`config.mk`:
```
export PLATFORM = ihp-sg13g2
export DESIGN_NAME = contador_display_flat
export DESIGN_NICKNAME = d
export VERILOG_FILES = /design/src/rtl/contador_display_pkg.sv /design/src/rtl/contador_display_if.sv /design/src/rtl/contador_display_bin2bcd_iter.sv /design/src/rtl/contador_display.sv /design/src/flat_wrapper.sv
export SDC_FILE = /design/constraint.sdc
export NUM_CORES = 1
export LEC_CHECK = 0
export BUFFER_PORTS_ARGS = -buffer_cell sg13g2_buf_4
export CAP_MARGIN = 20
export CORE_MARGIN = 20
export CORE_UTILIZATION = 55
export DETAILED_ROUTE_END_ITERATION = 10
export PLACE_DENSITY = 0.77
export SLEW_MARGIN = 10
export SYNTH_ARGS = -nofsm -noshare
export SYNTH_HDL_FRONTEND = slang
export SYNTH_SLANG_ARGS = --single-unit
```
`constraint.sdc`:
```
create_clock -name clkk -period 3.55 [get_ports clkk]
set_input_delay 0 -clock clkk [delete_from_list [all_inputs] [get_ports clkk]]
set_output_delay 0 -clock clkk [all_outputs]
set_load 0.03 [all_outputs]
```
`src/rtl/contador_display_pkg.sv`:
```
// rtl/contador_display_pkg.sv - shared types, segment table and double-dabble step for contador_display
// Contents: FSM state enum, 7-segment patterns for 0-9 ({g,f,e,d,c,b,a}, active-high),
// blank pattern, digit-index constants, one double-dabble iteration helper.
package contador_pkg;

    typedef enum logic [1:0] {
        IDLE  = 2'd0,
        SHIFT = 2'd1,
        DONE  = 2'd2
    } state_t;

    localparam logic [6:0] SEG_TABLE [0:9] = '{
        7'h3F, 7'h06, 7'h5B, 7'h4F, 7'h66,
        7'h6D, 7'h7D, 7'h07, 7'h7F, 7'h6F
    };

    localparam logic [6:0] SEG_BLANK = 7'h00;

    localparam logic [1:0] DIG_UNITS    = 2'd0;
    localparam logic [1:0] DIG_TENS     = 2'd1;
    localparam logic [1:0] DIG_HUNDREDS = 2'd2;

    // One iteration on {scratch[11:0], binary[7:0]}: add 3 to every scratch
    // nibble >= 5, then shift the whole register left by one.
    function automatic logic [19:0] dd_step(input logic [19:0] v);
        logic [19:0] adj;
        adj = v;
        for (int n = 0; n < 3; n++) begin
            if (adj[8 + 4*n +: 4] >= 4'd5)
                adj[8 + 4*n +: 4] = adj[8 + 4*n +: 4] + 4'd3;
        end
        return {adj[18:0], 1'b0};
    endfunction

endpackage

```
`src/rtl/contador_display_if.sv`:
```
// rtl/contador_display_if.sv - load/result bus between the counter stage and contador_display
// Signals: cont_in (count to convert), load (convert request), busy (conversion running),
// bcd_valid (one-cycle result strobe), bcd_out (latched {hundreds, tens, units}).
interface contador_display_if;
    logic [7:0]  cont_in;
    logic        load;
    logic        busy;
    logic        bcd_valid;
    logic [11:0] bcd_out;

    modport master (
        output cont_in, load,
        input  busy, bcd_valid, bcd_out
    );

    modport slave (
        input  cont_in, load,
        output busy, bcd_valid, bcd_out
    );
endinterface

```
`src/rtl/contador_display_bin2bcd_iter.sv`:
```
// rtl/contador_display_bin2bcd_iter.sv - sequential 8-bit binary to 3-digit BCD double-dabble engine
// Ports: clk, rst (sync, active-high), load/bin_in (start request and operand),
// busy (not idle), done (high during the DONE cycle), bcd (current scratch value).
module bin2bcd_iter
    import contador_pkg::*;
(
    input  logic        clk,
    input  logic        rst,
    input  logic        load,
    input  logic [7:0]  bin_in,
    output logic        busy,
    output logic        done,
    output logic [11:0] bcd
);

    state_t      state;
    logic [19:0] sr;
    logic [2:0]  iter;

    always_ff @(posedge clk) begin
        if (rst) begin
            state <= IDLE;
            sr    <= '0;
            iter  <= '0;
        end else begin
            case (state)
                IDLE: begin
                    if (load) begin
                        sr    <= {12'd0, bin_in};
                        iter  <= '0;
                        state <= SHIFT;
                    end
                end
                SHIFT: begin
                    sr   <= dd_step(sr);
                    iter <= iter + 3'd1;
                    if (iter == 3'd7)
                        state <= DONE;
                end
                DONE:    state <= IDLE;
                default: state <= IDLE;
            endcase
        end
    end

    assign busy = (state != IDLE);
    assign done = (state == DONE);
    assign bcd  = sr[19:8];

endmodule

```
`src/rtl/contador_display.sv`:
```
// rtl/contador_display.sv - BCD conversion of the counter value and 3-digit multiplexed 7-segment drive
// Ports: clkk, rstt (sync, active-high), bus (contador_display_if slave: cont_in, load,
// busy, bcd_valid, bcd_out), an (one-hot digit enable, [0]=units), seg ({g..a}).
module contador_display
    import contador_pkg::*;
#(
    parameter int SCAN_DIV       = 4,
    parameter bit SEG_ACTIVE_LOW = 1'b0
) (
    input  logic               clkk,
    input  logic               rstt,
    contador_display_if.slave  bus,
    output logic [2:0]         an,
    output logic [6:0]         seg
);

    localparam int CNT_W = (SCAN_DIV > 2) ? $clog2(SCAN_DIV) : 1;
    localparam logic [CNT_W-1:0] CNT_LAST = CNT_W'(SCAN_DIV - 1);

    logic        eng_done;
    logic [11:0] eng_bcd;

    bin2bcd_iter u_engine (
        .clk    (clkk),
        .rst    (rstt),
        .load   (bus.load),
        .bin_in (bus.cont_in),
        .busy   (bus.busy),
        .done   (eng_done),
        .bcd    (eng_bcd)
    );

    // Result latch: only moves on the DONE cycle, so the display keeps the
    // previous value while a conversion is in flight.
    always_ff @(posedge clkk) begin
        if (rstt) begin
            bus.bcd_out   <= '0;
            bus.bcd_valid <= 1'b0;
        end else begin
            bus.bcd_valid <= eng_done;
            if (eng_done)
                bus.bcd_out <= eng_bcd;
        end
    end

    logic [CNT_W-1:0] scan_cnt;
    logic [1:0]       idx;
    logic [1:0]       idx_next;
    logic [3:0]       nib;
    logic             blank;
    logic [6:0]       raw_seg;
    logic [2:0]       an_next;

    // an/seg are registered from the *next* index so both switch on the same edge.
    always_comb begin
        idx_next = idx;
        if (scan_cnt == CNT_LAST)
            idx_next = (idx == DIG_HUNDREDS) ? DIG_UNITS : idx + 2'd1;

        nib     = bus.bcd_out[3:0];
        blank   = 1'b0;
        an_next = 3'b001;
        case (idx_next)
            DIG_TENS: begin
                nib     = bus.bcd_out[7:4];
                blank   = (bus.bcd_out[11:8] == 4'd0) && (bus.bcd_out[7:4] == 4'd0);
                an_next = 3'b010;
            end
            DIG_HUNDREDS: begin
                nib     = bus.bcd_out[11:8];
                blank   = (bus.bcd_out[11:8] == 4'd0);
                an_next = 3'b100;
            end
            default: ;
        endcase

        raw_seg = (blank || nib > 4'd9) ? SEG_BLANK : SEG_TABLE[nib];
    end

    always_ff @(posedge clkk) begin
        if (rstt) begin
            scan_cnt <= '0;
            idx      <= DIG_UNITS;
            an       <= 3'b001;
            seg      <= SEG_ACTIVE_LOW ? ~SEG_TABLE[0] : SEG_TABLE[0];
        end else begin
            scan_cnt <= (scan_cnt == CNT_LAST) ? '0 : scan_cnt + 1'b1;
            idx      <= idx_next;
            an       <= an_next;
            seg      <= SEG_ACTIVE_LOW ? ~raw_seg : raw_seg;
        end
    end

endmodule

```
`src/flat_wrapper.sv`:
```
// flat-port wrapper written by rule: the top's interface ports become plain ports
module contador_display_flat import contador_pkg::*;
#(
    parameter int SCAN_DIV       = 4,
    parameter bit SEG_ACTIVE_LOW = 1'b0
)
  (clkk, rstt, an, seg, bus_cont_in, bus_load, bus_busy, bus_bcd_valid, bus_bcd_out);
  contador_display_if bus_i ();
  input  logic clkk;
  input  logic rstt;
  output logic [2:0] an;
  output logic [6:0] seg;
  input wire logic [$bits(bus_i.cont_in)-1:0] bus_cont_in;
  input wire logic [$bits(bus_i.load)-1:0] bus_load;
  output wire logic [$bits(bus_i.busy)-1:0] bus_busy;
  output wire logic [$bits(bus_i.bcd_valid)-1:0] bus_bcd_valid;
  output wire logic [$bits(bus_i.bcd_out)-1:0] bus_bcd_out;
  assign bus_i.cont_in = bus_cont_in;
  assign bus_i.load = bus_load;
  assign bus_busy = bus_i.busy;
  assign bus_bcd_valid = bus_i.bcd_valid;
  assign bus_bcd_out = bus_i.bcd_out;
  contador_display #(.SCAN_DIV(SCAN_DIV), .SEG_ACTIVE_LOW(SEG_ACTIVE_LOW)) u_core (.clkk(clkk), .rstt(rstt), .bus(bus_i), .an(an), .seg(seg));
endmodule
```
* Word-level counts from Yosys, hierarchy flattened *
Memories as Yosys holds them, arrays and structs flattened.
Cells that the tools add are included.

storage, ports and cells
  bits in registers = 52
  ROM bits = 112
  output and inout port bits = 24
  memories kept = 1

operators by class
  add/subtract/negate cells = 6
  magnitude comparators = 5
  equal/unequal tests = 9
  multiplexer cells = 18
  bitwise operators = 1
  reduce and logical (&&, ||, !) cells = 11

memories
  memory           words  bits a word  rd ports  clocked after Yosys merged registers in  wr ports  line                    RTL
  (no name shown)  16     7            1         0                                        0         contador_display.sv:77  raw_seg = (blank || nib > 4'd9) ? SEG_BLANK : SEG_TABLE[nib];

operators with widths
  kind                                                               count
  case mux 20 bit (2 select lines)                                   1
  2-to-1 mux 20 bit                                                  1
  2-to-1 mux 7 bit                                                   2
  greater-or-equal comparator 4 x 3 -> 1 bit, second input constant  3
  case mux 3 bit (2 select lines)                                    2
  adder 4 x 2 -> 4 bit, second input constant                        2
  == test 2 bit, second input constant                               4
  zero test 4 bit                                                    2
  2-to-1 mux 2 bit                                                   4
  2-to-1 mux 4 bit                                                   2
  case mux 4 bit (2 select lines)                                    1
  2-to-1 mux 3 bit                                                   2
  2-to-1 mux 6 bit                                                   1
  greater-or-equal comparator 5 bit, second input constant           1
  NOT 4 -> 5 bit                                                     1
  adder 2 x 1 -> 2 bit, second input constant                        2
  == test 2 x 1 -> 1 bit, second input constant                      2
  > comparator 4 bit, second input constant                          1
  != test 2 bit, second input constant                               2
  case mux 2 bit (2 select lines)                                    1
  AND reduction 2 bit                                                2
  nonzero test 2 bit                                                 2
  OR reduction 2 bit                                                 2
  adder 3 x 1 -> 3 bit, second input constant                        1
  other kinds (6)                                                    6

* Depth between registers and ports, before layout *
  word-level depth = 10
  mapped depth = 7
  gate-level depth less buffers = 6

* Cells and area by module *
A second synthesis with hierarchy kept.

unflattened totals
  cell total of the unflattened synthesis = 347
  area, all modules = 5442.7 µm²

by module, submodules not included
  module            instances  cells an instance  area an instance (µm²)
  contador_display  1          186                2864.8
  bin2bcd_iter      1          161                2578.0

* Least setup slack after synthesis *
OpenSTA, ideal clock, no wires.

  path type = reg-to-reg
  start = register u_core.scan_cnt[0]
  end = register u_core.seg[3]
  setup time = 0.138 ns
  arrival = 1.035 ns
  required time = 3.412 ns
  slack = 2.377 ns
  stages on the path, launching flop included = 7
  buffers on the path = 0
  clock period less this slack = 1.173 ns
  path through = dfrbpq_1 -> a21oi_2 -> mux2_2 -> or2_2 -> nand2_2 -> mux2_1 -> a221oi_1

between the ends
  longest elaborated chain between the ends = 9
  elaborated cells on any way between the ends = 13
  classes of those cells = 1 x order compare; 3 x eq/ne; 6 x mux; 1 x bitwise; 1 x reduce/logical; 1 x memory

RTL lines
  element                                                         line                    RTL
  from (decl)                                                     contador_display.sv:46  logic [CNT_W-1:0] scan_cnt;
  from (signal assigned)                                          contador_display.sv:87  scan_cnt <= (scan_cnt == CNT_LAST) ? '0 : scan_cnt + 1'b1;
  == test 2 bit (*)                                               contador_display.sv:57  if (scan_cnt == CNT_LAST)
  2-to-1 mux 2 bit (*)                                            contador_display.sv:57
  == test 2 bit / == test 2 x 1 -> 1 bit (equally long branches)  contador_display.sv:63  case (idx_next)
  case mux 4 bit (2 select lines)                                 contador_display.sv:63
  NOT 4 -> 5 bit (not written as such)                            contador_display.sv:77
  memory (16 x 7 bit)                                             --
  2-to-1 mux 7 bit (not written as such) (2 in series)            contador_display.sv:77
  2-to-1 mux 6 bit (*)                                            contador_display.sv:77
  to (signal assigned)                                            contador_display.sv:85  seg <= SEG_ACTIVE_LOW ? ~SEG_TABLE[0] : SEG_TABLE[0];
  to (signal assigned)                                            contador_display.sv:90  seg <= SEG_ACTIVE_LOW ? ~raw_seg : raw_seg;
  to (decl)                                                       contador_display.sv:14  output logic [6:0] seg

Mark *: on every way between the ends. The rest lies on a longest branch, timed or not. The select of a mux whose other input is x is not followed.
A chain may end at the register's enable or synchronous reset.

* Worst setup path after layout *
  start = register u_core.idx[0]
  end = register u_core.seg[3]

between the ends
  longest elaborated chain between the ends = 10
  elaborated cells on any way between the ends = 15
  classes of those cells = 1 x add/sub; 1 x order compare; 3 x eq/ne; 7 x mux; 1 x bitwise; 1 x reduce/logical; 1 x memory

RTL lines
  element                                                         line                    RTL
  from (decl)                                                     contador_display.sv:47  logic [1:0] idx;
  from (signal assigned)                                          contador_display.sv:88  idx <= idx_next;
  adder 2 x 1 -> 2 bit / == test 2 bit (equally long branches)    contador_display.sv:58  idx_next = (idx == DIG_HUNDREDS) ? DIG_UNITS : idx + 2'd1;
  2-to-1 mux 2 bit                                                contador_display.sv:58
  2-to-1 mux 2 bit (*)                                            contador_display.sv:57
  == test 2 bit / == test 2 x 1 -> 1 bit (equally long branches)  contador_display.sv:63
  case mux 4 bit (2 select lines)                                 contador_display.sv:63
  NOT 4 -> 5 bit (not written as such)                            contador_display.sv:77
  memory (16 x 7 bit)                                             --
  2-to-1 mux 7 bit (not written as such) (2 in series)            contador_display.sv:77
  2-to-1 mux 6 bit (*)                                            contador_display.sv:77

Marked as above.

==> results.py <==
metrics = {
    "layout": {
        "fin_nets": 442,
        "drive_gt1_frac": 0.111,
        "final_cell_mix": "60 x nand2_1, 52 x dfrbpq_1, 52 x tiehi, 43 x buf_4, 38 x nor2_1",
        "layout_commonest_cell": "nand2_1",
        "area_growth_pct": 20.3,
        "diodes": 0,
        "final_cells": 433,
    },
    "yosys": {
        "ys_ff_latch": 52,
        "syn_area_per_cell_sq_um": 15.4,
        "yosysWarnings": 1,
        "seq_area_frac_synth": 0.500,
        "synth.distinct_cells": 30,
        "synthCells": 331,
        "synth_area_sq_um": 5100,
    },
    "power_and_ir_drop": {
        "comb_power_share": 0.071,
        "irDropWorstVdd_mv": 1.57,
        "switching_share": 0.162,
        "p_seq_frac": 0.728,
        "p_sw_w": 0.000181,
        "powerDensity_nw_per_um2": 182,
        "clkPwrFrac": 0.201,
        "p_int_w": 0.000936,
        "leakage_nw": 188,
    },
    "global_route": {
        "antenna_found_initial": 0,
        "grt_pass1_vias": 2458,
        "grt_max_degree": 9,
        "grt_usage": 0.0700,
        "grt_overflow": 0,
        "grt_pass1_wl_mm": 14.6,
    },
    "critical_path": {
        "critPathMaxFanout": 8,
        "worstSetupPathType": "reg2reg",
        "worstPathCellList": "buf_1, buf_1, nor2b_1, o21ai_1, nand3_1, nand4_1, nand2_1, a221oi_1",
        "end_kind": "register",
        "reg2reg_from": "u_core.idx[0]$_SDFF_PP0_",
        "max_stage_delay_ns": 0.27,
        "crit_top_cell": "buf_1",
        "crit_required_ns": 3.63,
        "cp_data_arrival_time_ns": 1.71,
        "startpoint": "u_core.idx[0]$_SDFF_PP0_",
        "startpoint_type": "register",
        "slowest_stage": "dfrbpq_1",
    },
    "detailed_routing": {
        "vias": 2479,
        "drt_iter0_drc": 177,
        "drt-pass1-iter-count": 4,
        "wl_mm": 8.89,
        "ant_nets": 0,
        "wl_per_cell_microns": 20.5,
        "vias_per_cell": 5.73,
        "drc": 0,
    },
    "place": {
        "hpwlAfterDp_mm": 6.91,
        "gp_routability_congestion": 0.453,
        "dp_slack_ns": 1.98,
        "dp_cells": 419,
        "io_buffers": 34,
    },
    "floorplan": {
        "die_h_microns": 136,
        "die_x_microns": 136,
        "ioPinCount": 35,
        "core-area_sq_um": 8710,
        "taps": 0,
        "die_area_sq_um": 18600,
        "start_util": 0.585,
        "placementRows": 24,
    },
    "sta": {
        "fmax_ghz": 0.614,
        "worst_slack_ns": 1.92,
        "slew_headroom": 0.852,
        "min_period_ns": 1.63,
        "fin_skew_ns": 0.00909,
        "setup_tns_ns": 0,
        "finalSetupViolCount": 0,
        "fin_hold_ws_ns": 0.0471,
        "tightest_slew_ns": 0.370,
        "drv_slew": 0,
        "drv_fanout": 0,
        "fin_crit_sh": 0.459,
        "rsz0062_at_grt": "false",
        "hold_violations": 0,
    },
    "clock_network": {
        "clk_latency_ns": 0.23,
        "cts_sinks": 52,
        "cts_made_buffers": 9,
        "h-tree-depth": 3,
        "clk_path_buf_depth": 2,
        "clkTransAtPathRegs_ns": 0.05,
        "postCtsResizedCells": 0,
        "post-cts-setup-buffers": 0,
        "cts_root_buffer": "buf_4",
        "cts_tree": "built",
    },
    "status": {
        "status": "complete, no violations",
    },
    "min_path": {
        "hold_path.class": "in2reg",
        "hp-start": "bus_cont_in[0]",
    },
    "flow_run": {
        "maxCapViolCount": 0,
    },
}
## final cells by class
type	instances	area [sq um]
clock inverters	4	21.8
repair buffers	51	626
inverters	8	43.5
multi-input cells	257	2390
fillers	447	2580
flip-flops and latches	52	2550
clock buffers	9	131
tie cells	52	377
## critical path, delay by kind of cell, from the launching register on
kind / cells / cell delay, ns
buffers and inverters: 2 / 0.37
and+or+nand+nor: 4 / 0.52
DFF: 1 / 0.27
AOI/OAI and AO/OA: 2 / 0.34
## sequential cells by signal (all words and copies together), names as in the netlist
name	flops
u_core.u_engine.sr	20
u_core.bus.bcd_out	12
u_core.seg	7
u_core.an	3
u_core.u_engine.iter	3
u_core.idx	2
u_core.scan_cnt	2
u_core.u_engine.state	2
u_core.bus.bcd_valid	1
## cell families (layout without fill, tap and decap cells)
logic type,after synthesis,after routing,synth area share
other cells,1,52,0.00142
mux,12,12,0.0431
xor+xnor,4,4,0.0114
buf+inv,21,72,0.0310
flops,52,52,0.500
compound gates,76,76,0.146
simple gates,165,165,0.267
## final timing paths
| check | endpoint | slack [ns] | cells after the start |
|---|---|---|---|
| max | u_core.seg[3]$_SDFF_PP1_ | 1.92 | 8 |
| min | u_core.u_engine.sr[0]$_SDFFE_PP0P_ | 0.05 | 5 |
| min reg2reg | u_core.u_engine.sr[2]$_SDFFE_PP0P_ | 0.32 | 2 |
| max reg2reg | u_core.seg[3]$_SDFF_PP1_ | 1.92 | 8 |
## Yosys cell counts
cell      instances  area (sq um)
buf_8             1          23.6
mux2_1           11           200
a21oi_2           1          14.5
and4_1            1          14.5
a21oi_1          32           290
nor4_1            2          21.8
a221oi_1          3          43.5
nand2b_1          4          36.3
nor2_1           38           276
and2_1            6          54.4
or3_1             3          38.1
tiehi             1          7.26
nand2_2           1          10.9
buf_1            10          72.6
nand4_1          10           109
buf_2             2          18.1
nand3_1          12           109
nor3_1           15           136
mux2_2            1          20.0
xnor2_1           2          29.0
inv_1             8          43.5
xor2_1            2          29.0
nand2_1          60           435
or2_2             2          21.8
a22oi_1           9          97.6
nor2b_1           4          36.3
or2_1             7          63.5
o21ai_1          26           236
a21o_1            5          63.5
dfrbpq_1         52          2550
## per-stage QoR
stage           util  cell area (sq um)  total power (W)
5_1_grt        0.704               6130          0.00116
3_5_place_dp   0.685               5960         0.000902
4_1_cts        0.704               6130          0.00113
2_1_floorplan      -               5470         0.000876
6_report       0.704               6130          0.00112
3_3_place_gp   0.685               5960         0.000901
## power by group through the flow
stage	Sequential, W	Clock, W	Combinational [W]
floorplan	0.000828	0	0.0000479
global placement	0.000824	0	0.0000771
finish	0.000813	0.000225	0.0000793
detailed placement	0.000824	0	0.0000782
CTS	0.000813	0.000234	0.0000792
global route	0.000813	0.000256	0.0000896
## per-layer routing
metal	vias up	track usage	wire, microns
Metal5	-	0	0
Metal4	0	0.00258	450
Metal3	67	0.0951	3510
Metal2	1073	0.195	4930
Metal1	1339	-	-
## what timing repair did
| action | in CTS | in global routing |
|---|---|---|
| hold buffers | 1 | 0 |
| endpoints found under the hold margin | 2 | 0 |
| endpoints found under the setup margin | 0 | 0 |
No activity file was read; power rests on OpenSTA's default activity.
